Note: the PDK is modified. The flow below ran on IHP SG13G2 with a modified .lib file, in which the cells' delays, pin capacitances and power were randomly rescaled. The results are therefore not those of the original IHP SG13G2. The other PDK files (.lef, .gds, wire RC) are unchanged.

<file path="config.mk">
export PLATFORM = ihp-sg13g2
export DESIGN_NAME = uart_rx2_flat
export DESIGN_NICKNAME = d
export VERILOG_FILES = /design/src/rtl/uart_rx2_if.sv /design/src/rtl/uart_rx2.sv /design/src/flat_wrapper.sv
export SDC_FILE = /design/constraint.sdc
export NUM_CORES = 1
export LEC_CHECK = 0
export BUFFER_PORTS_ARGS = -buffer_cell sg13g2_buf_2
export CAP_MARGIN = 20
export CORE_ASPECT_RATIO = 0.9
export CORE_UTILIZATION = 39
export CTS_CLUSTER_DIAMETER = 200
export DETAILED_ROUTE_END_ITERATION = 12
export HOLD_SLACK_MARGIN = 0.15
export LIB_FILES = /design/modified/sg13g2_stdcell_typ_1p20V_25C.lib
export PLACE_DENSITY = 0.6
export SYNTH_ARGS = -nofsm -noshare
export SYNTH_HDL_FRONTEND = slang
export SYNTH_SLANG_ARGS = --single-unit
</file>
<file path="constraint.sdc">
create_clock -name CLK -period 2.37 [get_ports CLK]
set_clock_uncertainty 0.2 [all_clocks]
set_input_delay 0.474 -clock CLK [delete_from_list [all_inputs] [get_ports CLK]]
set_output_delay 0.474 -clock CLK [all_outputs]
set_load 0.005 [all_outputs]
</file>
<file path="src/rtl/uart_rx2_if.sv">
// uart_rx2_if: serial line input and received-byte outputs of the uart_rx2 receiver.
// master = line driver / byte consumer side, slave = the receiver itself.
interface uart_rx2_if;
  logic       RX_DATA;
  logic       RX_DV;
  logic [7:0] RX_BYTE;
  logic       FRAME_ERR;
  logic       PARITY_ERR;
  logic       BUSY;

  modport master (
    output RX_DATA,
    input  RX_DV,
    input  RX_BYTE,
    input  FRAME_ERR,
    input  PARITY_ERR,
    input  BUSY
  );

  modport slave (
    input  RX_DATA,
    output RX_DV,
    output RX_BYTE,
    output FRAME_ERR,
    output PARITY_ERR,
    output BUSY
  );
endinterface

</file>
<file path="src/rtl/uart_rx2.sv">
// uart_rx2: 8N1 UART receiver, LSB first, idle-high line, mid-bit sampling.
// Define UART_RX_PARITY_EN to add an even-parity bit between data and stop (8E1).
module uart_rx2 #(
  parameter int F_CLK     = 12_000_000,
  parameter int UART_BAUD = 9600
) (
  input  logic      CLK,
  input  logic      RST_N,
  uart_rx2_if.slave bus
);

  // CLKS_PER_BIT must be at least 4 for the half-bit alignment to make sense.
  localparam int          CLKS_PER_BIT = F_CLK / UART_BAUD;
  localparam int          HALF_BIT     = (CLKS_PER_BIT - 1) / 2;
  localparam logic [31:0] BIT_LAST     = 32'(CLKS_PER_BIT - 1);
  localparam logic [31:0] HALF_LAST    = 32'(HALF_BIT);

`ifdef UART_RX_PARITY_EN
  typedef enum logic [2:0] {IDLE, START, DATA, PARITY, STOP, CLEANUP} state_t;
`else
  typedef enum logic [2:0] {IDLE, START, DATA, STOP, CLEANUP} state_t;
`endif

  state_t      state;
  state_t      state_nxt;
  logic        sync1;
  logic        rx_s;
  logic [31:0] cnt;
  logic [31:0] cnt_nxt;
  logic [2:0]  idx;
  logic [2:0]  idx_nxt;
  logic [7:0]  shift;
  logic [7:0]  rx_byte;
  logic        rx_dv;
  logic        frame_err;
  logic        sample_data;
  logic        stop_decide;
  logic        parity_bad;
  logic        byte_ok;

  // Two-flop synchronizer; resets to the idle (high) line level.
  always_ff @(posedge CLK or negedge RST_N) begin
    if (!RST_N) begin
      sync1 <= 1'b1;
      rx_s  <= 1'b1;
    end else begin
      sync1 <= bus.RX_DATA;
      rx_s  <= sync1;
    end
  end

  always_ff @(posedge CLK or negedge RST_N) begin
    if (!RST_N) begin
      state <= IDLE;
    end else begin
      state <= state_nxt;
    end
  end

`ifdef UART_RX_PARITY_EN
  logic sample_par;
`endif

  always_comb begin
    state_nxt   = state;
    cnt_nxt     = cnt;
    idx_nxt     = idx;
    sample_data = 1'b0;
    stop_decide = 1'b0;
`ifdef UART_RX_PARITY_EN
    sample_par  = 1'b0;
`endif
    unique case (state)
      IDLE: begin
        cnt_nxt = '0;
        if (!rx_s) begin
          state_nxt = START;
        end
      end
      // A start bit still low at its mid-point is real; otherwise it was a glitch.
      START: begin
        if (cnt == HALF_LAST) begin
          cnt_nxt = '0;
          if (!rx_s) begin
            state_nxt = DATA;
            idx_nxt   = '0;
          end else begin
            state_nxt = IDLE;
          end
        end else begin
          cnt_nxt = cnt + 32'd1;
        end
      end
      DATA: begin
        if (cnt == BIT_LAST) begin
          cnt_nxt     = '0;
          sample_data = 1'b1;
          if (idx == 3'd7) begin
            idx_nxt = '0;
`ifdef UART_RX_PARITY_EN
            state_nxt = PARITY;
`else
            state_nxt = STOP;
`endif
          end else begin
            idx_nxt = idx + 3'd1;
          end
        end else begin
          cnt_nxt = cnt + 32'd1;
        end
      end
`ifdef UART_RX_PARITY_EN
      PARITY: begin
        if (cnt == BIT_LAST) begin
          cnt_nxt    = '0;
          sample_par = 1'b1;
          state_nxt  = STOP;
        end else begin
          cnt_nxt = cnt + 32'd1;
        end
      end
`endif
      STOP: begin
        if (cnt == BIT_LAST) begin
          cnt_nxt     = '0;
          stop_decide = 1'b1;
          state_nxt   = CLEANUP;
        end else begin
          cnt_nxt = cnt + 32'd1;
        end
      end
      // Holds through a break or stuck-low line so no repeated frames are produced.
      CLEANUP: begin
        cnt_nxt = '0;
        if (rx_s) begin
          state_nxt = IDLE;
        end
      end
      default: begin
        state_nxt = IDLE;
        cnt_nxt   = '0;
        idx_nxt   = '0;
      end
    endcase
  end

`ifdef UART_RX_PARITY_EN
  logic par_bit;
  logic parity_err;

  assign parity_bad = (^shift) ^ par_bit;

  always_ff @(posedge CLK or negedge RST_N) begin
    if (!RST_N) begin
      par_bit    <= 1'b0;
      parity_err <= 1'b0;
    end else begin
      if (sample_par) begin
        par_bit <= rx_s;
      end
      parity_err <= stop_decide & parity_bad;
    end
  end

  assign bus.PARITY_ERR = parity_err;
`else
  assign parity_bad     = 1'b0;
  assign bus.PARITY_ERR = 1'b0;
`endif

  assign byte_ok = stop_decide & rx_s & ~parity_bad;

  // Strobes are registered so they appear the cycle after the stop-bit decision.
  always_ff @(posedge CLK or negedge RST_N) begin
    if (!RST_N) begin
      cnt       <= '0;
      idx       <= '0;
      shift     <= '0;
      rx_byte   <= '0;
      rx_dv     <= 1'b0;
      frame_err <= 1'b0;
    end else begin
      cnt <= cnt_nxt;
      idx <= idx_nxt;
      if (sample_data) begin
        shift[idx] <= rx_s;
      end
      rx_dv     <= byte_ok;
      frame_err <= stop_decide & ~rx_s;
      if (byte_ok) begin
        rx_byte <= shift;
      end
    end
  end

  assign bus.RX_DV     = rx_dv;
  assign bus.RX_BYTE   = rx_byte;
  assign bus.FRAME_ERR = frame_err;
  assign bus.BUSY      = (state != IDLE);

endmodule

</file>
<file path="src/flat_wrapper.sv">
// flat-port wrapper written by rule: the top's interface ports become plain ports
module uart_rx2_flat 
#(
  parameter int F_CLK     = 12_000_000,
  parameter int UART_BAUD = 9600
)
  (CLK, RST_N, bus_RX_DATA, bus_RX_DV, bus_RX_BYTE, bus_FRAME_ERR, bus_PARITY_ERR, bus_BUSY);
  uart_rx2_if bus_i ();
  input  logic CLK;
  input  logic RST_N;
  input wire logic [$bits(bus_i.RX_DATA)-1:0] bus_RX_DATA;
  output wire logic [$bits(bus_i.RX_DV)-1:0] bus_RX_DV;
  output wire logic [$bits(bus_i.RX_BYTE)-1:0] bus_RX_BYTE;
  output wire logic [$bits(bus_i.FRAME_ERR)-1:0] bus_FRAME_ERR;
  output wire logic [$bits(bus_i.PARITY_ERR)-1:0] bus_PARITY_ERR;
  output wire logic [$bits(bus_i.BUSY)-1:0] bus_BUSY;
  assign bus_i.RX_DATA = bus_RX_DATA;
  assign bus_RX_DV = bus_i.RX_DV;
  assign bus_RX_BYTE = bus_i.RX_BYTE;
  assign bus_FRAME_ERR = bus_i.FRAME_ERR;
  assign bus_PARITY_ERR = bus_i.PARITY_ERR;
  assign bus_BUSY = bus_i.BUSY;
  uart_rx2 #(.F_CLK(F_CLK), .UART_BAUD(UART_BAUD)) u_core (.CLK(CLK), .RST_N(RST_N), .bus(bus_i));
endmodule
</file>
<file path="ihp-sg13g2_excerpts/config.mk">
# From ihp-sg13g2/config.mk (excerpt)
# A value set with ?= is a default, which the design's own settings replace.
export DONT_USE_CELLS += \
sg13g2_lgcp_1 \
sg13g2_sighold \
sg13g2_slgcp_1 \
sg13g2_dfrbp_2
export CORE_MARGIN ?= 17.5
export PLACE_DENSITY ?= 0.65
export MIN_ROUTING_LAYER    ?= Metal2
export MAX_ROUTING_LAYER    ?= Metal5
</file>
<file path="ihp-sg13g2_excerpts/tech.lef">
# From ihp-sg13g2/lef/sg13g2_tech.lef (excerpt)
LAYER Metal2
  TYPE ROUTING ;
  DIRECTION VERTICAL ;
  PITCH 0.48 ;
  WIDTH 0.20 ;
END Metal2
LAYER Metal3
  TYPE ROUTING ;
  DIRECTION HORIZONTAL ;
  PITCH 0.42 ;
  WIDTH 0.20 ;
END Metal3
LAYER Metal4
  TYPE ROUTING ;
  DIRECTION VERTICAL ;
  PITCH 0.48 ;
  WIDTH 0.20 ;
END Metal4
LAYER Metal5
  TYPE ROUTING ;
  DIRECTION HORIZONTAL ;
  PITCH 0.42 ;
  WIDTH 0.20 ;
END Metal5
# From ihp-sg13g2/lef/sg13g2_stdcell.lef (excerpt)
SITE CoreSite
  CLASS CORE ;
  SIZE 0.48 BY 3.78 ;
END CoreSite
</file>
<file path="ihp-sg13g2_excerpts/setRC.tcl">
# From ihp-sg13g2/setRC.tcl (excerpt)
# kohm/um and pF/um, for estimates until the routed wires are extracted.
set_layer_rc -layer Metal2 -resistance 2.53519E-03 -capacitance 1.69121E-04
set_layer_rc -layer Metal3 -resistance 1.54329E-03 -capacitance 1.82832E-04
set_layer_rc -layer Metal4 -resistance 6.31424E-04 -capacitance 1.66454E-04
set_layer_rc -layer Metal5 -resistance 6.84051E-04 -capacitance 8.57431E-05
set_wire_rc -signal -resistance 2.07259E-03 -capacitance 1.73072E-04
set_wire_rc -clock -resistance 2.48603E-03 -capacitance 1.44812E-04
</file>
<file path="ihp-sg13g2_excerpts/modified/cells.lib">
/* Modified .lib (not the original IHP SG13G2 values) */
/* An excerpt, not the whole library; the values are the modified ones that the flow read. It holds,
   for a selection of cell families, the type with the most instances after synthesis. Some cells of
   the worst setup path after synthesis are included. Some of that path's arcs have their delay
   table, with only the index points near the path's slews and loads. Of an arc's conditions, only
   those that set its delay on the path are kept. The other tables are samples, cut to their first
   index points. Everything else is left out. */
/* /design/modified/sg13g2_stdcell_typ_1p20V_25C.lib (modified) */
library (sg13g2_stdcell_typ_1p20V_25C) {
  delay_model : table_lookup;
  capacitive_load_unit (1,pf);
  leakage_power_unit : "1pW";
  time_unit : "1ns";
  voltage_unit : "1V";
  nom_voltage : 1.2;
  power_lut_template (POWER_7x7ds1) {
    variable_1 : input_transition_time;
    variable_2 : total_output_net_capacitance;
  }
  lu_table_template (TIMING_DELAY_7x7ds1) {
    variable_1 : input_net_transition;
    variable_2 : total_output_net_capacitance;
  }
  power_lut_template (passive_POWER_7x1ds1) {
    variable_1 : input_transition_time;
  }
  cell (sg13g2_a21o_1) {
    area : 12.7008;
    cell_leakage_power : 182.04;
    pin (X) {
      direction : "output";
      function : "((A1*A2)+B1)";
      timing () {
        related_pin : "A1";
        timing_sense : positive_unate;
        timing_type : combinational;
        cell_rise (TIMING_DELAY_7x7ds1) {
          index_1 ("0.0186, 0.0966");
          index_2 ("0.001, 0.0234, 0.039");
          values ( \
            "0.144576, 0.271113, 0.349897", \
            "0.208791, 0.335552, 0.414297" \
          );
        }
      }
    }
    pin (A1) {
      direction : "input";
      capacitance : 0.00277193;
    }
    pin (A2) {
      direction : "input";
      capacitance : 0.00286349;
    }
    pin (B1) {
      direction : "input";
      capacitance : 0.00268426;
    }
  }
  cell (sg13g2_and2_1) {
    area : 9.072;
    cell_leakage_power : 104.584;
    pin (X) {
      direction : "output";
      function : "(A*B)";
    }
    pin (A) {
      direction : "input";
      capacitance : 0.00205947;
    }
    pin (B) {
      direction : "input";
      capacitance : 0.00205426;
    }
  }
  cell (sg13g2_and4_1) {
    area : 14.5152;
    pin (X) {
      direction : "output";
      function : "(A*B*C*D)";
      timing () {
        related_pin : "C";
        timing_sense : positive_unate;
        timing_type : combinational;
        cell_rise (TIMING_DELAY_7x7ds1) {
          index_1 ("0.0966, 0.174, 0.3294");
          index_2 ("0.001, 0.0234, 0.039");
          values ( \
            "0.272215, 0.410832, 0.48626", \
            "0.308031, 0.448554, 0.524186", \
            "0.364421, 0.510186, 0.586405" \
          );
        }
      }
    }
    pin (A) {
      direction : "input";
      capacitance : 0.00191951;
    }
    pin (B) {
      direction : "input";
      capacitance : 0.00202159;
    }
    pin (C) {
      direction : "input";
      capacitance : 0.00201786;
    }
    pin (D) {
      direction : "input";
      capacitance : 0.00202431;
    }
  }
  cell (sg13g2_buf_1) {
    area : 7.2576;
    cell_leakage_power : 109.214;
    pin (X) {
      direction : "output";
      function : "A";
      timing () {
        related_pin : "A";
        timing_sense : positive_unate;
        timing_type : combinational;
        cell_rise (TIMING_DELAY_7x7ds1) {
          index_1 ("0.0186, 0.0966, 0.174");
          index_2 ("0.001, 0.0234, 0.039");
          values ( \
            "0.0909526, 0.211026, 0.290771", \
            "0.151843, 0.273087, 0.352961", \
            "0.189932, 0.312526, 0.392248" \
          );
        }
      }
    }
    pin (A) {
      direction : "input";
      capacitance : 0.00199178;
    }
  }
  cell (sg13g2_dfrbpq_1) {
    area : 48.9888;
    cell_leakage_power : 612.619;
    pin (Q) {
      direction : "output";
      function : "IQ";
      timing () {
        related_pin : "CLK";
        timing_sense : non_unate;
        timing_type : rising_edge;
        cell_rise (TIMING_DELAY_7x7ds1) {
          index_1 ("0.0186, 0.0966");
          index_2 ("0.001, 0.0234");
          values ( \
            "0.204769, 0.290238", \
            "0.253987, 0.34021" \
          );
        }
      }
    }
    pin (CLK) {
      direction : "input";
      capacitance : 0.00307434;
      internal_power () {
        rise_power (passive_POWER_7x1ds1) {
          index_1 ("0.0186, 0.0966, 0.174");
          values ( \
            "0.0106049, 0.0102341, 0.0102594" \
          );
        }
      }
    }
    pin (D) {
      direction : "input";
      capacitance : 0.00157578;
    }
    pin (RESET_B) {
      direction : "input";
      capacitance : 0.00564619;
    }
    ff (IQ,IQN) {
      clear : "RESET_B'";
      clocked_on : "CLK";
      next_state : "D";
    }
  }
  cell (sg13g2_inv_1) {
    area : 5.4432;
    cell_leakage_power : 74.9738;
    pin (Y) {
      direction : "output";
      function : "!(A)";
      timing () {
        related_pin : "A";
        timing_sense : negative_unate;
        timing_type : combinational;
        cell_rise (TIMING_DELAY_7x7ds1) {
          index_1 ("0.0186, 0.0966");
          index_2 ("0.001, 0.0234");
          values ( \
            "0.0326979, 0.134986", \
            "0.0633351, 0.202533" \
          );
        }
      }
    }
    pin (A) {
      direction : "input";
      capacitance : 0.00229396;
    }
  }
  cell (sg13g2_mux2_1) {
    area : 18.144;
    cell_leakage_power : 167.511;
    pin (X) {
      direction : "output";
      function : "(!S*A0)+(S*A1)";
      timing () {
        related_pin : "S";
        timing_sense : negative_unate;
        timing_type : combinational;
        when : "(A0 * !A1)";
        cell_fall (TIMING_DELAY_7x7ds1) {
          index_1 ("0.0186, 0.0966");
          index_2 ("0.001, 0.0234");
          values ( \
            "0.245334, 0.362291", \
            "0.304426, 0.421255" \
          );
        }
      }
      internal_power () {
        related_pin : "S";
        rise_power (POWER_7x7ds1) {
          index_1 ("0.0186, 0.0966");
          index_2 ("0.001, 0.0234, 0.039");
          values ( \
            "0.00835063, 0.00870078, 0.00872608", \
            "0.0082666, 0.00859899, 0.00865272" \
          );
        }
      }
    }
    pin (A0) {
      direction : "input";
      capacitance : 0.00241908;
    }
    pin (A1) {
      direction : "input";
      capacitance : 0.00250961;
    }
    pin (S) {
      direction : "input";
      capacitance : 0.00439377;
    }
  }
  cell (sg13g2_nand2_1) {
    area : 7.2576;
    cell_leakage_power : 48.7474;
    pin (Y) {
      direction : "output";
      function : "!(A*B)";
    }
    pin (A) {
      direction : "input";
      capacitance : 0.00314566;
    }
    pin (B) {
      direction : "input";
      capacitance : 0.00324615;
    }
  }
  cell (sg13g2_nand2_2) {
    area : 10.8864;
    pin (Y) {
      direction : "output";
      function : "!(A*B)";
      timing () {
        related_pin : "B";
        timing_sense : negative_unate;
        timing_type : combinational;
        cell_fall (TIMING_DELAY_7x7ds1) {
          index_1 ("0.0966, 0.174, 0.3294");
          index_2 ("0.001, 0.0468");
          values ( \
            "0.0590762, 0.175258", \
            "0.0728481, 0.207754", \
            "0.0900608, 0.261106" \
          );
        }
      }
    }
    pin (A) {
      direction : "input";
      capacitance : 0.00609487;
    }
    pin (B) {
      direction : "input";
      capacitance : 0.00622731;
    }
  }
  cell (sg13g2_nor2_1) {
    area : 7.2576;
    cell_leakage_power : 85.4112;
    pin (Y) {
      direction : "output";
      function : "!(A+B)";
      internal_power () {
        related_pin : "B";
        rise_power (POWER_7x7ds1) {
          index_1 ("0.0186, 0.0966, 0.174");
          index_2 ("0.001, 0.0234, 0.039");
          values ( \
            "0.00210409, 0.00249764, 0.0025", \
            "0.00202551, 0.00225905, 0.0022925", \
            "0.00217066, 0.00223821, 0.00225615" \
          );
        }
      }
    }
    pin (A) {
      direction : "input";
      capacitance : 0.00276702;
    }
    pin (B) {
      direction : "input";
      capacitance : 0.00265634;
    }
  }
  cell (sg13g2_nor4_2) {
    area : 21.7728;
    pin (Y) {
      direction : "output";
      function : "!(A+B+C+D)";
      timing () {
        related_pin : "B";
        timing_sense : negative_unate;
        timing_type : combinational;
        cell_rise (TIMING_DELAY_7x7ds1) {
          index_1 ("0.0186, 0.0966");
          index_2 ("0.001, 0.0468");
          values ( \
            "0.136195, 0.487948", \
            "0.168668, 0.522122" \
          );
        }
      }
    }
    pin (A) {
      direction : "input";
      capacitance : 0.00524058;
    }
    pin (B) {
      direction : "input";
      capacitance : 0.00520262;
    }
    pin (C) {
      direction : "input";
      capacitance : 0.00516157;
    }
    pin (D) {
      direction : "input";
      capacitance : 0.00503591;
    }
  }
  cell (sg13g2_o21ai_1) {
    area : 9.072;
    cell_leakage_power : 117.775;
    pin (Y) {
      direction : "output";
      function : "!((A1+A2)*B1)";
      timing () {
        related_pin : "A1";
        timing_sense : negative_unate;
        timing_type : combinational;
        cell_rise (TIMING_DELAY_7x7ds1) {
          index_1 ("0.0186, 0.0966");
          index_2 ("0.001, 0.0234, 0.039");
          values ( \
            "0.0721888, 0.241517, 0.357463", \
            "0.102976, 0.276515, 0.392766" \
          );
        }
      }
    }
    pin (A1) {
      direction : "input";
      capacitance : 0.00323669;
    }
    pin (A2) {
      direction : "input";
      capacitance : 0.00320698;
    }
    pin (B1) {
      direction : "input";
      capacitance : 0.00308124;
    }
  }
  cell (sg13g2_or4_1) {
    area : 14.5152;
    cell_leakage_power : 137.761;
    pin (X) {
      direction : "output";
      function : "(A+B+C+D)";
      timing () {
        related_pin : "B";
        timing_sense : positive_unate;
        timing_type : combinational;
        cell_fall (TIMING_DELAY_7x7ds1) {
          index_1 ("0.0186, 0.0966");
          index_2 ("0.001, 0.0234");
          values ( \
            "0.20671, 0.305814", \
            "0.23695, 0.336233" \
          );
        }
      }
    }
    pin (A) {
      direction : "input";
      capacitance : 0.002769;
    }
    pin (B) {
      direction : "input";
      capacitance : 0.00267195;
    }
    pin (C) {
      direction : "input";
      capacitance : 0.0026369;
    }
    pin (D) {
      direction : "input";
      capacitance : 0.00254905;
    }
  }
  cell (sg13g2_tielo) {
    area : 7.2576;
    cell_leakage_power : 39.3366;
    pin (L_LO) {
      direction : "output";
      function : "0";
    }
  }
  cell (sg13g2_xor2_1) {
    area : 14.5152;
    cell_leakage_power : 103.498;
    pin (X) {
      direction : "output";
      function : "(A^B)";
      timing () {
        related_pin : "A";
        timing_sense : non_unate;
        timing_type : combinational;
        cell_rise (TIMING_DELAY_7x7ds1) {
          index_1 ("0.0186, 0.0966, 0.174");
          index_2 ("0.001, 0.0234, 0.039");
          values ( \
            "0.0869148, 0.282187, 0.415929", \
            "0.129263, 0.331175, 0.465352", \
            "0.155178, 0.372412, 0.507713" \
          );
        }
      }
    }
    pin (A) {
      direction : "input";
      capacitance : 0.0063198;
    }
    pin (B) {
      direction : "input";
      capacitance : 0.00564917;
    }
  }
}
</file>
# results with the modified .lib
; ---- The excerpt's cells in the synthesized netlist
[synth_cell_usage]
columns = cell_type, count, area_um2
row1 = dfrbpq_1, 58, 2841.4
row2 = nor2_1, 38, 275.8
row3 = xor2_1, 18, 261.3
row4 = nand2_1, 18, 130.6
row5 = mux2_1, 17, 308.4
row6 = and2_1, 9, 81.6
row7 = inv_1, 8, 43.5
row8 = buf_1, 7, 50.8
row9 = o21ai_1, 4, 36.3
row10 = nor4_2, 3, 65.3
row11 = and4_1, 3, 43.5
row12 = a21o_1, 3, 38.1
row13 = or4_1, 2, 29.0
row14 = nand2_2, 2, 21.8
row15 = tielo, 1, 7.3
row16 = types not in the excerpt (16), 79, 849.1
row17 = all cells, 270, 5083.9

; ---- Worst setup path after synthesis, arc by arc
; OpenSTA, ideal clock, no wires.
[synth_path_start]
path_type = flip-flop to flip-flop
launch_clk_at_ns = 0.0000
[synth_arcs]
columns = cell_type, arc, edge_in_out, input_transition_ns, fanout, load_cap_pF, arc_delay_ns
row1 = dfrbpq_1, CLK -> Q, rise -> rise, 0.0000, 7, 0.0222, 0.2738
row2 = and4_1, C -> X, rise -> rise, 0.1291, 3, 0.0142, 0.3694
row3 = nand2_2, B -> Y, rise -> fall, 0.1364, 7, 0.0220, 0.1239
row4 = or4_1, B -> X, fall -> fall, 0.0936, 1, 0.0052, 0.2545
row5 = nor4_2, B -> Y, fall -> rise, 0.0569, 2, 0.0077, 0.2038
row6 = and2_1, B -> X, rise -> rise, 0.1706, 1, 0.0044, 0.2204
row7 = mux2_1, S -> X, rise -> fall, 0.0590, 1, 0.0016, 0.2790
[synth_capture]
arrival_ns = 1.7248
required_time_ns = 1.9984
slack_ns = 0.2736

# results with the modified .lib
==> summary.json <==
{
  "grt_pass1_vias": 2249,
  "timing.final.crit_share": 0.950,
  "initialDrtViolationCount": 169,
  "post_synth_num_cell_types": 31,
  "die_y_extent_um": 143,
  "result_of_the_run": "finished, violations left",
  "drive_gt1_frac": 0.154,
  "critPathCaptureType": "register",
  "final_util": 0.479,
  "synthesized_netlist_cell_count": 270,
  "globalplace.congestion": 0.452,
  "critical_path.startpoint": "u_core.cnt[2]",
  "whs_ps": 245,
  "critical_path.max_fanout": 6,
  "grt_overflow_total": 0,
  "post_synth.cell_area_avg_um2": 18.8,
  "holdCritPathClass": "reg2reg",
  "first_pass_iters": 4,
  "start_kind": "register",
  "path_clk_slew_ps": 70,
  "overall_die_area_um2": 22300,
  "h-tree-depth": 4,
  "seq_area_frac_synth": 0.559,
  "totalNegativeSetupSlack_ps": 0,
  "io_buffer_count": 13,
  "diodes": 0,
  "initial_core_utilization": 0.400,
  "syn_area_um2": 5080,
  "placed_cells_incl_taps": 315,
  "postSynthNetCount": 273,
  "number_of_max_fanout_violations_in_the_final_report": 1,
  "wl_per_cell_um": 23.0,
  "report.final.setup_viol": 0,
  "vias_per_cell": 6.09,
  "cap_violations": 0,
  "post-synth-top-area-fraction": 0.559,
  "synthTopCellsByArea": "sg13g2_dfrbpq_1 56%, sg13g2_mux2_1 6.1%, sg13g2_nor2_1 5.4%",
  "design.final.nets": 344,
  "period_minus_slack_ps": 2250,
  "synth-seq-cells": 58,
  "worst_setup_path_endpoint": "u_core.cnt[31]",
  "flow.area_growth_from_synthesis_pct": 19.7,
  "vias": 2100,
  "netlist.top_cell.by_area": "sg13g2_dfrbpq_1",
  "design.core.area_um2": 12700,
  "groute.usage.overall": 0.0534,
  "power_uw": 2710,
  "n_tap_cell": 0,
  "reg2reg_from": "u_core.cnt[2]",
  "detail_route.wirelength_um": 7940,
  "clock_sinks": 58,
  "rr_worst_depth": 6,
  "dpl.hpwl_um": 5830,
  "total_leakage_power_uw": 0.328,
  "grt_start_max_net_pins": 17,
  "io_pins": 15,
  "postRouteAntennaNets": 0,
  "clock_tree_from_tritoncts": "built",
  "violations": "fanout limit",
  "powerDensity_nw_per_um2": 445,
  "clock_latency_ps": 640,
  "tightestPinTransition_ps": 434,
  "slew_headroom": 0.827,
  "core.rowCount": 28,
  "worst_ep_arrival_time_ps": 2530,
  "cts_inserted_buffers": 17,
  "timing.rr.end": "u_core.cnt[31]",
  "cts.root.buffer_cell": "sg13g2_buf_4",
  "die_width_um": 155,
  "worst_ep_required_time_ps": 2650,
  "drc": 0,
  "grt_setup_unrepaired": "false",
  "path_class": "reg2reg",
  "peak_supply_drop_uv": 7190,
  "ctsLongestPathBuffers": 2,
  "finalHoldViolations": 0,
  "synth-warning-count": 1,
  "reg2reg_slack_ps": 120,
  "fmax_ghz": 0.444,
  "grt_first_pass_wirelength_um": 13200,
  "count_of_pins_over_their_slew_limit": 0,
  "number_of_antenna_violations_at_the_first_check_in_global_routing": 0,
  "final_std_cells_w_o_fill": 345
}
[registers in the layout, summed over array words and instances, names as in the netlist]
name,count
u_core.bus.RX_DV,1
u_core.cnt,32
u_core.bus.FRAME_ERR,1
u_core.idx,3
u_core.sync1,1
u_core.state,3
u_core.shift,8
u_core.bus.RX_BYTE,8
u_core.rx_s,1
[worst min-delay path by stage]
stage	endpoint	slack, ps	cells past startpoint	start
2_1_floorplan	u_core.rx_s	40	0	u_core.sync1
3_3_place_gp	u_core.rx_s	50	0	u_core.sync1
3_5_place_dp	u_core.rx_s	50	0	u_core.sync1
4_1_cts	u_core.state[2]	250	2	u_core.rx_s
5_1_grt	u_core.state[2]	280	2	u_core.rx_s
6_report	u_core.cnt[0]	250	1	u_core.cnt[0]
[layout by cell type (no fill, tap or decap), drive strengths merged]
master       netlist  final
a21o               3      3
a21oi              3      3
a221oi             1      1
and2              10     10
and4               3      3
buf                8     81
dfrbpq            58     58
dlygate4sd3        0      2
inv                8      8
mux2              18     18
nand2             20     20
nand2b             4      4
nand3             16     16
nand3b             1      1
nand4              8      8
nor2              38     38
nor2b              8      8
nor3               9      9
nor4              14     14
o21ai              4      4
or2                2      2
or3                1      1
or4                2      2
tielo              1      1
xnor2             12     12
xor2              18     18
[per-layer routing]
metal   vias to the layer above  wire (µm)  GRT usage
Metal2                      953       3990      0.132
Metal3                       27       3790     0.0875
Metal1                     1120          -          -
Metal5                        -          0          0
Metal4                        0        167          0
[kinds of logic after synthesis]
group / share of synthesized area
mux: 0.0646
flops: 0.559
compound gates: 0.0228
simple gates: 0.246
xor+xnor: 0.0857
other cells: 0.00143
buf+inv: 0.0203
[power by group]
group          switching, µW  internal, µW  total (µW)
Sequential              30.7          1320        1350
Combinational            163           122         285
Clock                    289           786        1080
Total                    483          2220        2710
[per-stage QoR]
step	setup WS (ps)	cell area (µm²)
6_report	118	6090
5_1_grt	4.21	6090
4_1_cts	51.7	6000
3_5_place_dp	76.7	5480
3_3_place_gp	85.0	5480
2_1_floorplan	274	5080
[timing repair]
action,in CTS,in global routing
hold endpoints to repair,2,0
hold buffers,2,0
resized for setup,0,5
setup endpoints to repair,0,16
setup buffers,0,5
[critical path: stages (launching register included)]
cell,delay (ps)
sg13g2_dfrbpq_1,310
sg13g2_and4_1,380
sg13g2_nand2_2,140
sg13g2_or4_1,290
sg13g2_nor4_2,240
sg13g2_and2_1,240
sg13g2_mux2_1,300
[cell usage after synthesis]
cell type	n
sg13g2_dfrbpq_1	58
sg13g2_inv_1	8
sg13g2_nand4_1	8
sg13g2_xnor2_1	12
sg13g2_mux2_2	1
sg13g2_a21o_1	3
sg13g2_nand2_1	18
sg13g2_and4_1	3
sg13g2_nor3_1	8
sg13g2_o21ai_1	4
sg13g2_nand2b_1	4
sg13g2_tielo	1
sg13g2_xor2_1	18
sg13g2_or2_1	2
sg13g2_a21oi_1	3
sg13g2_nand2_2	2
sg13g2_nor2_1	38
sg13g2_nor3_2	1
sg13g2_mux2_1	17
sg13g2_buf_2	1
sg13g2_nor4_2	3
sg13g2_and2_2	1
sg13g2_buf_1	7
sg13g2_or3_1	1
sg13g2_nand3_1	16
sg13g2_nor4_1	11
sg13g2_nor2b_1	8
sg13g2_and2_1	9
sg13g2_or4_1	2
sg13g2_nand3b_1	1
sg13g2_a221oi_1	1
[cell type report]
class	instances	area, µm²
clock buffer	23	479
fill	746	6610
inverter	8	43.5
multi-input combinational	195	2170
sequential	58	2840
tie	1	7.26
timing repair buffer	60	544
(Power assumes the default switching activity.)
